==> config.mk <==
export PLATFORM = asap7
export DESIGN_NAME = multicycle_control_flat
export DESIGN_NICKNAME = d
export VERILOG_FILES = /design/src/rtl/mc_ctrl_pkg.sv /design/src/rtl/multicycle_control_if.sv /design/src/rtl/mc_alu_decode.sv /design/src/rtl/multicycle_control.sv /design/src/flat_wrapper.sv
export SDC_FILE = /design/constraint.sdc
export NUM_CORES = 1
export LEC_CHECK = 0
export ABC_AREA = 0
export BUFFER_PORTS_ARGS = -buffer_cell BUFx3_ASAP7_75t_R
export CORE_UTILIZATION = 30
export CORNER = BC
export DETAILED_ROUTE_END_ITERATION = 6
export GPL_TIMING_DRIVEN = 0
export SLEW_MARGIN = 15
export SYNTH_ARGS = -nofsm -noshare
export SYNTH_HDL_FRONTEND = slang
export SYNTH_SLANG_ARGS = --single-unit
==> constraint.sdc <==
# times in ps, capacitances in fF
create_clock -name clk -period 770 [get_ports clk]
set_input_delay 231 -clock clk [delete_from_list [all_inputs] [get_ports clk]]
set_output_delay 231 -clock clk [all_outputs]
set_load 0.5 [all_outputs]
==> src/rtl/mc_ctrl_pkg.sv <==
// rtl/mc_ctrl_pkg.sv - shared encodings for the multi-cycle MIPS controller
package mc_ctrl_pkg;

    // Instruction opcodes (IR[31:26])
    localparam logic [5:0] OP_RTYPE = 6'b000000;
    localparam logic [5:0] OP_LW    = 6'b100011;
    localparam logic [5:0] OP_SW    = 6'b101011;
    localparam logic [5:0] OP_BEQ   = 6'b000100;
    localparam logic [5:0] OP_BNE   = 6'b000101;
    localparam logic [5:0] OP_J     = 6'b000010;
    localparam logic [5:0] OP_ADDI  = 6'b001000;
    localparam logic [5:0] OP_ANDI  = 6'b001100;
    localparam logic [5:0] OP_ORI   = 6'b001101;
    localparam logic [5:0] OP_SLTI  = 6'b001010;

    // R-type function codes (IR[5:0])
    localparam logic [5:0] FN_ADD = 6'b100000;
    localparam logic [5:0] FN_SUB = 6'b100010;
    localparam logic [5:0] FN_AND = 6'b100100;
    localparam logic [5:0] FN_OR  = 6'b100101;
    localparam logic [5:0] FN_SLT = 6'b101010;

    // ALU control codes (zero-extended to the configured width at the port)
    localparam logic [2:0] ALU_ADD = 3'b010;
    localparam logic [2:0] ALU_SUB = 3'b110;
    localparam logic [2:0] ALU_AND = 3'b000;
    localparam logic [2:0] ALU_OR  = 3'b001;
    localparam logic [2:0] ALU_SLT = 3'b111;

    // PC source select
    localparam logic [1:0] PCSRC_ALU    = 2'b00;
    localparam logic [1:0] PCSRC_ALUOUT = 2'b01;
    localparam logic [1:0] PCSRC_JUMP   = 2'b10;

    // ALU operand B select
    localparam logic [1:0] SRCB_RT      = 2'b00;
    localparam logic [1:0] SRCB_FOUR    = 2'b01;
    localparam logic [1:0] SRCB_IMM     = 2'b10;
    localparam logic [1:0] SRCB_IMM_SH2 = 2'b11;

    typedef enum logic [3:0] {
        S_FETCH    = 4'd0,
        S_DECODE   = 4'd1,
        S_MEM_ADDR = 4'd2,
        S_MEM_RD   = 4'd3,
        S_MEM_WB   = 4'd4,
        S_MEM_WR   = 4'd5,
        S_EXEC     = 4'd6,
        S_ALU_WB   = 4'd7,
        S_BRANCH   = 4'd8,
        S_JUMP     = 4'd9,
        S_IMM_EXEC = 4'd10,
        S_IMM_WB   = 4'd11,
        S_FAULT    = 4'd15
    } state_t;

    // ALU operation for the immediate-arithmetic opcodes
    function automatic logic [2:0] imm_alu_code(input logic [5:0] op);
        case (op)
            OP_ANDI: return ALU_AND;
            OP_ORI:  return ALU_OR;
            OP_SLTI: return ALU_SLT;
            default: return ALU_ADD;
        endcase
    endfunction

endpackage

==> src/rtl/multicycle_control_if.sv <==
// rtl/multicycle_control_if.sv - controller <-> datapath/memory signal bundle
interface multicycle_control_if #(
    parameter int ALUCTL_W = 3
);
    logic [5:0]          opcode;
    logic [5:0]          funct;
    logic                zero;
    logic                mem_ready;
    logic                mem_req;
    logic                mem_we;
    logic                iord;
    logic                ir_write;
    logic                pc_write;
    logic [1:0]          pc_src;
    logic                alu_src_a;
    logic [1:0]          alu_src_b;
    logic [ALUCTL_W-1:0] alu_control;
    logic                reg_dst;
    logic                mem_to_reg;
    logic                reg_write;
    logic                retire;
    logic                illegal;
    logic                fault;
    logic [3:0]          state;

    modport master (
        input  opcode, funct, zero, mem_ready,
        output mem_req, mem_we, iord, ir_write, pc_write, pc_src,
               alu_src_a, alu_src_b, alu_control, reg_dst, mem_to_reg,
               reg_write, retire, illegal, fault, state
    );

    modport slave (
        output opcode, funct, zero, mem_ready,
        input  mem_req, mem_we, iord, ir_write, pc_write, pc_src,
               alu_src_a, alu_src_b, alu_control, reg_dst, mem_to_reg,
               reg_write, retire, illegal, fault, state
    );
endinterface

==> src/rtl/mc_alu_decode.sv <==
// rtl/mc_alu_decode.sv - R-type funct to ALU control decode with legality flag
module mc_alu_decode
    import mc_ctrl_pkg::*;
(
    input  logic [5:0] i_funct,
    output logic [2:0] o_alu_control,
    output logic       o_legal
);

    // Map funct to ALU op; unknown functs report not-legal and fall back to add
    always_comb begin
        o_alu_control = ALU_ADD;
        o_legal       = 1'b1;
        case (i_funct)
            FN_ADD:  o_alu_control = ALU_ADD;
            FN_SUB:  o_alu_control = ALU_SUB;
            FN_AND:  o_alu_control = ALU_AND;
            FN_OR:   o_alu_control = ALU_OR;
            FN_SLT:  o_alu_control = ALU_SLT;
            default: o_legal       = 1'b0;
        endcase
    end

endmodule

==> src/rtl/multicycle_control.sv <==
// rtl/multicycle_control.sv - multi-cycle MIPS control FSM; MULTICYCLE_CONTROL_IMM_EN enables immediate ALU ops
module multicycle_control
    import mc_ctrl_pkg::*;
#(
    parameter int ALUCTL_W = 3,
    parameter int WAIT_W   = 4
) (
    input  logic                  clk,
    input  logic                  reset,
    multicycle_control_if.master  bus
);

    // Counter value at which one more unanswered request cycle hits 2^WAIT_W-1
    localparam logic [WAIT_W-1:0] WAIT_LAST = {{(WAIT_W-1){1'b1}}, 1'b0};

    state_t            r_state;
    state_t            w_next;
    logic [WAIT_W-1:0] r_wait;
    logic              r_illegal;
    logic              r_fault;

    logic              w_mem_req;
    logic              w_mem_we;
    logic              w_iord;
    logic              w_ir_write;
    logic              w_pc_write;
    logic [1:0]        w_pc_src;
    logic              w_alu_src_a;
    logic [1:0]        w_alu_src_b;
    logic [2:0]        w_alu;
    logic              w_reg_dst;
    logic              w_mem_to_reg;
    logic              w_reg_write;
    logic              w_retire;
    logic              w_set_illegal;
    logic              w_timeout;
    logic [2:0]        w_fn_alu;
    logic              w_fn_legal;

    mc_alu_decode u_alu_decode (
        .i_funct       (bus.funct),
        .o_alu_control (w_fn_alu),
        .o_legal       (w_fn_legal)
    );

    // State register
    always_ff @(posedge clk) begin
        if (reset) begin
            r_state <= S_FETCH;
        end else begin
            r_state <= w_next;
        end
    end

    // Memory wait counter: counts unanswered request cycles, restarts on every state change
    always_ff @(posedge clk) begin
        if (reset) begin
            r_wait <= '0;
        end else if (w_next != r_state) begin
            r_wait <= '0;
        end else if (w_mem_req && !bus.mem_ready) begin
            r_wait <= r_wait + 1'b1;
        end
    end

    // Sticky error flags, cleared only by reset
    always_ff @(posedge clk) begin
        if (reset) begin
            r_illegal <= 1'b0;
            r_fault   <= 1'b0;
        end else begin
            if (w_set_illegal) r_illegal <= 1'b1;
            if (w_timeout)     r_fault   <= 1'b1;
        end
    end

    // Next-state and control outputs; the timeout overrides whatever the state chose
    always_comb begin
        w_next        = r_state;
        w_mem_req     = 1'b0;
        w_mem_we      = 1'b0;
        w_iord        = 1'b0;
        w_ir_write    = 1'b0;
        w_pc_write    = 1'b0;
        w_pc_src      = PCSRC_ALU;
        w_alu_src_a   = 1'b0;
        w_alu_src_b   = SRCB_RT;
        w_alu         = ALU_ADD;
        w_reg_dst     = 1'b0;
        w_mem_to_reg  = 1'b0;
        w_reg_write   = 1'b0;
        w_retire      = 1'b0;
        w_set_illegal = 1'b0;
        w_timeout     = 1'b0;

        case (r_state)
            S_FETCH: begin
                w_mem_req   = 1'b1;
                w_alu_src_b = SRCB_FOUR;
                if (bus.mem_ready) begin
                    w_ir_write = 1'b1;
                    w_pc_write = 1'b1;
                    w_next     = S_DECODE;
                end
            end
            S_DECODE: begin
                // Branch target is computed speculatively into ALUOut here
                w_alu_src_b = SRCB_IMM_SH2;
                case (bus.opcode)
                    OP_LW, OP_SW:   w_next = S_MEM_ADDR;
                    OP_RTYPE:       w_next = S_EXEC;
                    OP_BEQ, OP_BNE: w_next = S_BRANCH;
                    OP_J:           w_next = S_JUMP;
`ifdef MULTICYCLE_CONTROL_IMM_EN
                    OP_ADDI, OP_ANDI, OP_ORI, OP_SLTI: w_next = S_IMM_EXEC;
`endif
                    default: begin
                        w_set_illegal = 1'b1;
                        w_next        = S_FETCH;
                    end
                endcase
            end
            S_MEM_ADDR: begin
                w_alu_src_a = 1'b1;
                w_alu_src_b = SRCB_IMM;
                w_next      = (bus.opcode == OP_SW) ? S_MEM_WR : S_MEM_RD;
            end
            S_MEM_RD: begin
                w_mem_req = 1'b1;
                w_iord    = 1'b1;
                if (bus.mem_ready) w_next = S_MEM_WB;
            end
            S_MEM_WB: begin
                w_reg_write  = 1'b1;
                w_mem_to_reg = 1'b1;
                w_retire     = 1'b1;
                w_next       = S_FETCH;
            end
            S_MEM_WR: begin
                w_mem_req = 1'b1;
                w_mem_we  = 1'b1;
                w_iord    = 1'b1;
                if (bus.mem_ready) begin
                    w_retire = 1'b1;
                    w_next   = S_FETCH;
                end
            end
            S_EXEC: begin
                w_alu_src_a = 1'b1;
                w_alu       = w_fn_alu;
                if (w_fn_legal) begin
                    w_next = S_ALU_WB;
                end else begin
                    w_set_illegal = 1'b1;
                    w_next        = S_FETCH;
                end
            end
            S_ALU_WB: begin
                w_reg_write = 1'b1;
                w_reg_dst   = 1'b1;
                w_retire    = 1'b1;
                w_next      = S_FETCH;
            end
            S_BRANCH: begin
                w_alu_src_a = 1'b1;
                w_alu       = ALU_SUB;
                w_pc_src    = PCSRC_ALUOUT;
                w_pc_write  = ((bus.opcode == OP_BEQ) &&  bus.zero) ||
                              ((bus.opcode == OP_BNE) && !bus.zero);
                w_retire    = 1'b1;
                w_next      = S_FETCH;
            end
            S_JUMP: begin
                w_pc_src   = PCSRC_JUMP;
                w_pc_write = 1'b1;
                w_retire   = 1'b1;
                w_next     = S_FETCH;
            end
`ifdef MULTICYCLE_CONTROL_IMM_EN
            S_IMM_EXEC: begin
                w_alu_src_a = 1'b1;
                w_alu_src_b = SRCB_IMM;
                w_alu       = imm_alu_code(bus.opcode);
                w_next      = S_IMM_WB;
            end
            S_IMM_WB: begin
                w_reg_write = 1'b1;
                w_retire    = 1'b1;
                w_next      = S_FETCH;
            end
`endif
            S_FAULT: begin
                w_alu = 3'b000;
            end
            default: begin
                w_next = S_FETCH;
            end
        endcase

        // A ready in the limit cycle completes the request instead of faulting
        if (w_mem_req && !bus.mem_ready && (r_wait == WAIT_LAST)) begin
            w_timeout = 1'b1;
            w_next    = S_FAULT;
        end
    end

    // Outputs are held low while reset is high so a pending request drops immediately
    assign bus.mem_req     = !reset && w_mem_req;
    assign bus.mem_we      = !reset && w_mem_we;
    assign bus.iord        = !reset && w_iord;
    assign bus.ir_write    = !reset && w_ir_write;
    assign bus.pc_write    = !reset && w_pc_write;
    assign bus.pc_src      = reset ? 2'b00 : w_pc_src;
    assign bus.alu_src_a   = !reset && w_alu_src_a;
    assign bus.alu_src_b   = reset ? 2'b00 : w_alu_src_b;
    assign bus.alu_control = reset ? '0 : ALUCTL_W'(w_alu);
    assign bus.reg_dst     = !reset && w_reg_dst;
    assign bus.mem_to_reg  = !reset && w_mem_to_reg;
    assign bus.reg_write   = !reset && w_reg_write;
    assign bus.retire      = !reset && w_retire;
    assign bus.illegal     = !reset && r_illegal;
    assign bus.fault       = !reset && r_fault;
    assign bus.state       = reset ? 4'd0 : r_state;

endmodule

==> src/flat_wrapper.sv <==
// flat-port wrapper written by rule: the top's interface ports become plain ports
module multicycle_control_flat import mc_ctrl_pkg::*;
#(
    parameter int ALUCTL_W = 3,
    parameter int WAIT_W   = 4
)
  (clk, reset, bus_opcode, bus_funct, bus_zero, bus_mem_ready, bus_mem_req, bus_mem_we, bus_iord, bus_ir_write, bus_pc_write, bus_pc_src, bus_alu_src_a, bus_alu_src_b, bus_alu_control, bus_reg_dst, bus_mem_to_reg, bus_reg_write, bus_retire, bus_illegal, bus_fault, bus_state);
  multicycle_control_if #(.ALUCTL_W(ALUCTL_W)) bus_i ();
  input  logic clk;
  input  logic reset;
  input wire logic [$bits(bus_i.opcode)-1:0] bus_opcode;
  input wire logic [$bits(bus_i.funct)-1:0] bus_funct;
  input wire logic [$bits(bus_i.zero)-1:0] bus_zero;
  input wire logic [$bits(bus_i.mem_ready)-1:0] bus_mem_ready;
  output wire logic [$bits(bus_i.mem_req)-1:0] bus_mem_req;
  output wire logic [$bits(bus_i.mem_we)-1:0] bus_mem_we;
  output wire logic [$bits(bus_i.iord)-1:0] bus_iord;
  output wire logic [$bits(bus_i.ir_write)-1:0] bus_ir_write;
  output wire logic [$bits(bus_i.pc_write)-1:0] bus_pc_write;
  output wire logic [$bits(bus_i.pc_src)-1:0] bus_pc_src;
  output wire logic [$bits(bus_i.alu_src_a)-1:0] bus_alu_src_a;
  output wire logic [$bits(bus_i.alu_src_b)-1:0] bus_alu_src_b;
  output wire logic [$bits(bus_i.alu_control)-1:0] bus_alu_control;
  output wire logic [$bits(bus_i.reg_dst)-1:0] bus_reg_dst;
  output wire logic [$bits(bus_i.mem_to_reg)-1:0] bus_mem_to_reg;
  output wire logic [$bits(bus_i.reg_write)-1:0] bus_reg_write;
  output wire logic [$bits(bus_i.retire)-1:0] bus_retire;
  output wire logic [$bits(bus_i.illegal)-1:0] bus_illegal;
  output wire logic [$bits(bus_i.fault)-1:0] bus_fault;
  output wire logic [$bits(bus_i.state)-1:0] bus_state;
  assign bus_i.opcode = bus_opcode;
  assign bus_i.funct = bus_funct;
  assign bus_i.zero = bus_zero;
  assign bus_i.mem_ready = bus_mem_ready;
  assign bus_mem_req = bus_i.mem_req;
  assign bus_mem_we = bus_i.mem_we;
  assign bus_iord = bus_i.iord;
  assign bus_ir_write = bus_i.ir_write;
  assign bus_pc_write = bus_i.pc_write;
  assign bus_pc_src = bus_i.pc_src;
  assign bus_alu_src_a = bus_i.alu_src_a;
  assign bus_alu_src_b = bus_i.alu_src_b;
  assign bus_alu_control = bus_i.alu_control;
  assign bus_reg_dst = bus_i.reg_dst;
  assign bus_mem_to_reg = bus_i.mem_to_reg;
  assign bus_reg_write = bus_i.reg_write;
  assign bus_retire = bus_i.retire;
  assign bus_illegal = bus_i.illegal;
  assign bus_fault = bus_i.fault;
  assign bus_state = bus_i.state;
  multicycle_control #(.ALUCTL_W(ALUCTL_W), .WAIT_W(WAIT_W)) u_core (.clk(clk), .reset(reset), .bus(bus_i));
endmodule
==> asap7_excerpts/config.mk <==
# Excerpt of asap7/config.mk
# A value set with ?= is a default, which the design's own settings replace.
export DONT_USE_CELLS          = *x1p*_ASAP7* *xp*_ASAP7*
export DONT_USE_CELLS          += SDF* ICG*
export IO_PLACER_H             ?= M4
export IO_PLACER_V             ?= M5
export PLACE_DENSITY ?= 0.60
export MIN_ROUTING_LAYER       ?= M2
export MIN_CLK_ROUTING_LAYER   ?= M4
export MAX_ROUTING_LAYER       ?= M7
==> asap7_excerpts/tech.lef <==
# Excerpt of asap7/lef/asap7_tech_1x_201209.lef
LAYER M2
  TYPE ROUTING ;
  DIRECTION HORIZONTAL ;
  WIDTH 0.018 ;
  PITCH 0.045 0.036 ;
END M2
LAYER M3
  TYPE ROUTING ;
  DIRECTION VERTICAL ;
  PITCH 0.036 ;
  WIDTH 0.018 ;
END M3
LAYER M4
  TYPE ROUTING ;
  DIRECTION HORIZONTAL ;
  PITCH 0.048 ;
  WIDTH 0.024 ;
END M4
LAYER M5
  TYPE ROUTING ;
  DIRECTION VERTICAL ;
  PITCH 0.048 ;
  WIDTH 0.024 ;
END M5
LAYER M6
  TYPE ROUTING ;
  DIRECTION HORIZONTAL ;
  PITCH 0.064 ;
  WIDTH 0.032 ;
END M6
LAYER M7
  TYPE ROUTING ;
  DIRECTION VERTICAL ;
  PITCH 0.064 ;
  WIDTH 0.032 ;
  TYPE ROUTING ;
  DIRECTION VERTICAL ;
END M7
# Excerpt of asap7/lef/asap7sc7p5t_28_R_1x_220121a.lef
SITE asap7sc7p5t
  CLASS CORE ;
  SIZE 0.054 BY 0.270 ;
END asap7sc7p5t
==> asap7_excerpts/setRC.tcl <==
# Excerpt of asap7/setRC.tcl
# Resistance in kohm and capacitance in fF, per um of wire. Final timing uses extracted values instead.
set_layer_rc -layer M2 -resistance 4.62311E-02 -capacitance 1.84542E-01
set_layer_rc -layer M3 -resistance 3.63251E-02 -capacitance 1.53955E-01
set_layer_rc -layer M4 -resistance 2.03083E-02 -capacitance 1.89434E-01
set_layer_rc -layer M5 -resistance 1.93005E-02 -capacitance 1.71593E-01
set_layer_rc -layer M6 -resistance 1.18619E-02 -capacitance 1.76146E-01
set_layer_rc -layer M7 -resistance 1.25311E-02 -capacitance 1.47030E-01
set_wire_rc -signal -resistance 3.23151E-02 -capacitance 1.73323E-01
set_wire_rc -clock -resistance 5.13971E-02 -capacitance 1.44549E-01
==> asap7_excerpts/cells.lib <==
/* Excerpt of the cell library that the flow read, with its values unchanged. Cells: for some kinds
   of gate, the type with the most total area after synthesis. It also covers part of the worst
   setup path after layout. Delay tables are given for some arcs of that path. Where several tables
   fit an arc's edges, the slowest sets its delay; tables that set no delay on this path are left
   out. All files have the units and conditions of the first. Everything else is left out. */
/* asap7/lib/NLDM/asap7sc7p5t_AO_RVT_FF_nldm_211120.lib.gz */
library (asap7sc7p5t_AO_RVT_FF_nldm_211120) {
  delay_model : table_lookup;
  capacitive_load_unit (1,ff);
  leakage_power_unit : "1pW";
  time_unit : "1ps";
  voltage_unit : "1V";
  nom_temperature : 0;
  nom_voltage : 0.77;
  operating_conditions (PVT_0P77V_0C) {
    process : 1;
    temperature : 0;
    voltage : 0.77;
  }
  lu_table_template (delay_template_7x7_x1) {
    variable_1 : input_net_transition;
    variable_2 : total_output_net_capacitance;
  }
  cell (AO21x1_ASAP7_75t_R) {
    area : 0.08748;
    pin (Y) {
      direction : output;
      function : "(A1 * A2) + (B)";
      timing () {
        related_pin : "B";
        timing_sense : positive_unate;
        timing_type : combinational;
        when : "(!A1 * A2)";
        cell_rise (delay_template_7x7_x1) {
          index_1 ("5, 10, 20, 40, 80, 160, 320");
          index_2 ("0.72, 1.44, 2.88, 5.76, 11.52, 23.04, 46.08");
          values ( \
            "10.343, 12.4777, 16.3956, 24.0208, 39.1377, 69.298, 129.574", \
            "11.8318, 13.9384, 17.8686, 25.4949, 40.6422, 70.8095, 131.094", \
            "13.9533, 16.1035, 20.0729, 27.7224, 42.8609, 73.0289, 133.312", \
            "16.7949, 18.9545, 22.9151, 30.5959, 45.7958, 75.9679, 136.258", \
            "20.3276, 22.5761, 26.5879, 34.2678, 49.4493, 79.7124, 140.036", \
            "24.4726, 26.9243, 31.0385, 38.7229, 53.9251, 84.197, 144.622", \
            "28.6874, 31.5124, 35.9731, 43.7917, 58.9716, 89.3005, 149.705" \
          );
        }
      }
    }
    pin (A1) {
      direction : input;
      capacitance : 0.620008;
    }
    pin (A2) {
      direction : input;
      capacitance : 0.634173;
    }
    pin (B) {
      direction : input;
      capacitance : 0.634463;
    }
  }
}
/* asap7/lib/NLDM/asap7sc7p5t_INVBUF_RVT_FF_nldm_220122.lib.gz */
library (asap7sc7p5t_INVBUF_RVT_FF_nldm_211120) {
  lu_table_template (delay_template_7x7_x1) {
    variable_1 : input_net_transition;
    variable_2 : total_output_net_capacitance;
  }
  cell (INVx1_ASAP7_75t_R) {
    area : 0.04374;
    pin (Y) {
      direction : output;
      function : "!A";
      timing () {
        related_pin : "A";
        timing_sense : negative_unate;
        timing_type : combinational;
        cell_rise (delay_template_7x7_x1) {
          index_1 ("5, 10, 20, 40, 80, 160, 320");
          index_2 ("0.72, 1.44, 2.88, 5.76, 11.52, 23.04, 46.08");
          values ( \
            "5.14806, 7.10554, 10.9386, 18.4988, 33.611, 63.8098, 124.057", \
            "6.61307, 8.77241, 12.5882, 20.1878, 35.2695, 65.3812, 125.717", \
            "8.68634, 11.5546, 16.0743, 23.6779, 38.7117, 68.7532, 129.057", \
            "11.5826, 15.3862, 21.4407, 30.6086, 45.8807, 76.0423, 136.01", \
            "15.5679, 20.7902, 28.861, 41.2033, 59.6935, 89.9615, 149.886", \
            "21.3729, 28.3053, 39.0587, 55.8996, 80.5968, 117.616, 178.899", \
            "30.1036, 39.2435, 53.6985, 75.924, 109.691, 159.007, 233.942" \
          );
        }
      }
    }
    pin (A) {
      direction : input;
      capacitance : 0.683716;
    }
  }
}
/* asap7/lib/NLDM/asap7sc7p5t_OA_RVT_FF_nldm_211120.lib.gz */
library (asap7sc7p5t_OA_RVT_FF_nldm_211120) {
  cell (OA211x2_ASAP7_75t_R) {
    area : 0.11664;
    leakage_power () {
      value : 109.87;
    }
    pin (Y) {
      direction : output;
      function : "(A1 * B * C) + (A2 * B * C)";
    }
    pin (A1) {
      direction : input;
      capacitance : 0.541166;
    }
    pin (A2) {
      direction : input;
      capacitance : 0.570419;
    }
    pin (B) {
      direction : input;
      capacitance : 0.437017;
    }
    pin (C) {
      direction : input;
      capacitance : 0.447261;
    }
  }
}
/* asap7/lib/NLDM/asap7sc7p5t_SIMPLE_RVT_FF_nldm_211120.lib.gz */
library (asap7sc7p5t_SIMPLE_RVT_FF_nldm_250407) {
  lu_table_template (delay_template_7x7) {
    variable_1 : input_net_transition;
    variable_2 : total_output_net_capacitance;
  }
  cell (AND2x2_ASAP7_75t_R) {
    area : 0.08748;
    pin (Y) {
      direction : output;
      function : "(A * B)";
      timing () {
        related_pin : "B";
        timing_sense : positive_unate;
        timing_type : combinational;
        cell_rise (delay_template_7x7) {
          index_1 ("5, 10, 20, 40, 80, 160, 320");
          index_2 ("1.44, 2.88, 5.76, 11.52, 23.04, 46.08, 92.16");
          values ( \
            "14.5526, 17.064, 21.3821, 29.3052, 44.6323, 75.0805, 135.871", \
            "16.0074, 18.5079, 22.8394, 30.7643, 46.0984, 76.553, 137.348", \
            "18.674, 21.1732, 25.5252, 33.439, 48.7714, 79.2408, 140.036", \
            "22.2, 24.7497, 29.1523, 37.1895, 52.5519, 83.0027, 143.811", \
            "26.787, 29.3834, 33.8191, 41.8233, 57.2419, 87.7866, 148.593", \
            "32.2677, 35.0826, 39.6322, 47.6557, 62.9111, 93.4601, 154.605", \
            "38.3376, 41.5458, 46.4652, 54.6509, 69.957, 100.328, 161.188" \
          );
        }
      }
    }
    pin (A) {
      direction : input;
      capacitance : 0.565527;
    }
    pin (B) {
      direction : input;
      capacitance : 0.577011;
    }
  }
  cell (NOR2x1_ASAP7_75t_R) {
    area : 0.08748;
    cell_leakage_power : 45.8729;
    leakage_power () {
      value : 45.8729;
    }
    pin (Y) {
      direction : output;
      function : "(!A * !B)";
    }
    pin (A) {
      direction : input;
      capacitance : 1.08944;
    }
    pin (B) {
      direction : input;
      capacitance : 1.10419;
    }
  }
  cell (XNOR2x2_ASAP7_75t_R) {
    area : 0.16038;
    cell_leakage_power : 154.365;
    leakage_power () {
      value : 154.365;
    }
    pin (Y) {
      direction : output;
      function : "(A * B) + (!A * !B)";
    }
    pin (A) {
      direction : input;
      capacitance : 1.08224;
    }
    pin (B) {
      direction : input;
      capacitance : 1.01434;
    }
  }
}
/* asap7/lib/NLDM/asap7sc7p5t_SEQ_RVT_FF_nldm_220123.lib */
library (asap7sc7p5t_SEQ_RVT_FF_nldm_220123) {
  cell (DFFHQNx1_ASAP7_75t_R) {
    area : 0.2916;
    leakage_power () {
      value : 150.698;
    }
    pin (QN) {
      direction : output;
      function : "IQN";
    }
    pin (CLK) {
      direction : input;
      capacitance : 0.52201;
    }
    pin (D) {
      direction : input;
      capacitance : 0.62135;
    }
    ff (IQN,IQNN) {
      clocked_on : "CLK";
      next_state : "!D";
    }
  }
}
* Use of the excerpt's cells after synthesis *
instances and area
  cell                           number  area of all instances (µm²)
  DFFHQNx1                       10      2.916
  NOR2x1                         16      1.400
  OA211x2                        8       0.933
  XNOR2x2                        5       0.802
  AND2x2                         8       0.700
  INVx1                          16      0.700
  AO21x1                         6       0.525
  types not in the excerpt (30)  97      11.022
  total                          166     18.998

* Worst setup path after layout, arc by arc *
With extracted wires. A load is pins plus wire; the timer also models wire resistance, so a delay can differ from the table's value at that load.

launch
  kind = input to output
  arrival at the input port = 231.0 ps

arcs
  cell    arc     transitions   wire delay to the input (ps)  slew at the input (ps)  fanout  output load (fF)  cell delay (ps)
  BUFx2   A to Y  fall to fall  0.0                           0.1                     8       10.00             22.1
  INVx1   A to Y  fall to rise  0.9                           30.0                    8       6.69              29.3
  AND2x2  B to Y  rise to rise  0.4                           45.8                    4       2.53              24.7
  AND5x1  E to Y  rise to rise  0.2                           12.6                    2       1.46              32.2
  OR2x2   A to Y  rise to rise  0.1                           16.5                    1       0.80              16.7
  AO21x1  B to Y  rise to rise  0.1                           6.1                     1       0.75              10.8
  BUFx3   A to Y  rise to rise  0.1                           7.8                     1       0.67              11.6

at the end point
  data arrival time = 380.2 ps
  data required time = 539.0 ps
  slack = 158.8 ps

==> impl_metrics.py <==
metrics = {
    "synth": {
        "seq_area_frac_synth_pct": 15.3,
        "syn-num-nets": 182,
        "synth_area_um2": 19.0,
        "ys_types": 37,
        "synthFlopType": "DFFHQNx1",
        "ys_async_sr_fraction_pct": 0,
        "yosysWarnings": 1,
        "synth_cells": 166,
        "ys_ff_latch": 10,
        "syn_avg_cell_area_um2": 0.114,
    },
    "final_layout": {
        "num-nets-final": 222,
        "fillers": 331,
        "drive_gt1_share_pct": 50.7,
        "diodes": 0,
        "final_common_cell": "BUFx3",
        "post-route-cell-area_um2": 24.1,
        "area_delta_synth_final_pct": 26.8,
        "final_util_pct": 39.0,
        "layout_common_cells": "37 x BUFx3, 16 x INVx1, 16 x NOR2x1",
    },
    "pwr": {
        "pwr_density_cell_mw_per_mm2": 2270,
        "power.total_uw": 54.6,
        "ir_drop_uv": 527,
        "p_leak_uw": 0.0176,
    },
    "floorplanning": {
        "start_util_pct": 30.8,
        "die_y_um": 9.96,
        "design.core.area_um2": 61.7,
        "pin_count": 39,
        "die_x_um": 9.96,
        "rows": 29,
        "dieArea_um2": 99.1,
    },
    "sta": {
        "setup_viol": 0,
        "fmax_mhz": 1640,
        "drv_slew": 0,
        "period_minus_slack_ps": 611,
        "timing.hold.ws_ps": 38.2,
        "maxSlewHeadroom_pct": 85.7,
        "rsz0062_at_grt": "false",
        "worst_pin_slew_ps": 45.9,
        "final_hold_viol_count": 0,
        "fin_skew_ps": 1.87,
        "min_period_over_period_pct": 79.4,
        "setup_tns_ps": 0,
    },
    "placement": {
        "portBuffers": 35,
        "dpl_cell_area_um2": 23.8,
        "place_congestion": 0.528,
        "dpl.hpwl_um": 355,
    },
    "detailed_routing": {
        "drtIter0Drc": 22,
        "wl_m4_um": 34,
        "num_vias": 1694,
        "drt-m2-wl_um": 178,
        "firstDrtPassIters": 2,
        "routed_wl_um": 433,
        "antenna_left": 0,
        "viasPerCell": 6.44,
        "drc": 0,
        "wl_m3_um": 203,
        "wl_per_cell_um": 1.65,
    },
    "min_path": {
        "holdCritStartpoint": "u_core.r_fault$_SDFFE_PP0P_",
        "min_path_type": "reg2reg",
    },
    "setup_path": {
        "r2r_start": "u_core.r_state[1]$_SDFF_PP0_",
        "endpoint_kind": "output pin",
        "cp.arrival_ps": 380,
        "critPathKind": "in2out",
        "cp-start-kind": "primary input",
        "required_ps": 539,
        "crit_fanout": 8,
        "crit_start": "reset",
    },
    "global_route": {
        "grt_pass1_vias": 1533,
        "grt_use_total_pct": 5.30,
        "grt_pass1_wl_um": 697,
        "grt.overflow.total": 0,
        "grt_max_degree": 11,
    },
    "clock_network": {
        "root_buffer": "BUFx2",
        "cts_setup_buffers": 0,
        "cts_resized": 0,
        "cts_tree": "built",
        "cts_hold_buf": 0,
        "cts_buffer_depth": 2,
        "clk_pin_slew_worst_paths_ps": 16,
        "clock_latency_ps": 29,
        "numCtsBuffers": 3,
        "clock_sinks": 10,
        "cts-htree-levels": 1,
    },
    "flow_run": {
        "maxCapViolCount": 0,
    },
    "status": {
        "status": "completed",
    },
}
==> area by class of cell <==
class / count / area (µm²) / area share, %
sequential: 10 / 2.92 / 12.1
multi-input combinational: 126 / 13.9 / 57.6
timing repair buffer: 35 / 3.06 / 12.7
inverter: 19 / 0.962 / 4.00
clock buffer: 4 / 0.335 / 1.39
tap: 58 / 1.69 / 7.02
buffer: 11 / 1.25 / 5.21
==> worst max-delay path, stage by stage <==
cell and delay (ps):
BUFx2 22, INVx1 29, AND2x2 25, AND5x1 32
OR2x2 17, AO21x1 11, BUFx3 12
==> flip-flops by register name, summed over array words and instances (netlist names) <==
register and flops:
u_core.r_state 4, u_core.r_wait 4, u_core.r_fault 1, u_core.r_illegal 1
==> cells in the mapped netlist (2+ instances only) <==
cell,n,area share [%]
XNOR2x2,5,4.2
AND4x1,2,1.1
OR3x4,3,2.1
INVx1,16,3.7
BUFx3,2,0.92
NAND2x1,9,4.1
BUFx4f,2,1.2
AND4x2,4,2.5
OR4x1,7,3.8
DFFHQNx1,10,15
OA211x2,8,4.9
OR4x2,4,2.5
OR2x2,3,1.4
NOR2x1,16,7.4
OR5x1,3,1.8
BUFx6f,2,1.5
OA31x2,2,2.3
INVx2,2,0.61
AO21x1,6,2.8
OA21x2,9,4.8
OAI21x1,4,2.5
AOI21x1,4,2.5
AND3x1,8,3.7
AND5x1,6,3.7
OR3x1,6,2.8
XNOR2x1,2,1.8
AND2x2,8,3.7
BUFx2,4,1.5
==> routing by layer <==
metal	global-route usage (%)	part of all wire [%]	vias up
M1	-	-	674
M2	12.6	41	902
M3	9.89	47	93
M4	1.36	7.9	25
M5	1.81	3.9	0
M6	0	0	0
M7	0	0	-
==> stage by stage <==
step                      std cells  setup slack [ps]
final                           263               159
after global routing            263               155
after CTS                       263               159
after detailed placement        259               159
after global placement          259               159
after floorplan                 166               187
==> logic make-up (layout without fill, tap and decap cells) <==
family,count (synthesis),in the layout,synth area share (%)
simple gates,82,82,43.3
compound gates,37,37,23.6
buf+inv,30,69,11.7
flops,10,10,15.3
xor+xnor,7,7,6.06
==> worst paths after layout <==
path                                    to  slack, ps  depth (start not counted)
min            u_core.r_fault$_SDFFE_PP0P_         38                          1
max                           bus_pc_write        159                          7
min reg2reg    u_core.r_fault$_SDFFE_PP0P_         38                          1
max reg2reg  u_core.r_wait[1]$_SDFFE_PP0P_        556                          7
==> power breakdown <==
| group | internal (µW) | total (µW) | switching (µW) |
|---|---|---|---|
| combinational | 9.52 | 18.5 | 8.95 |
| sequential | 20.2 | 20.6 | 0.366 |
| clock | 8.34 | 15.6 | 7.23 |
Note: power is estimated with default switching activity, not from simulation.
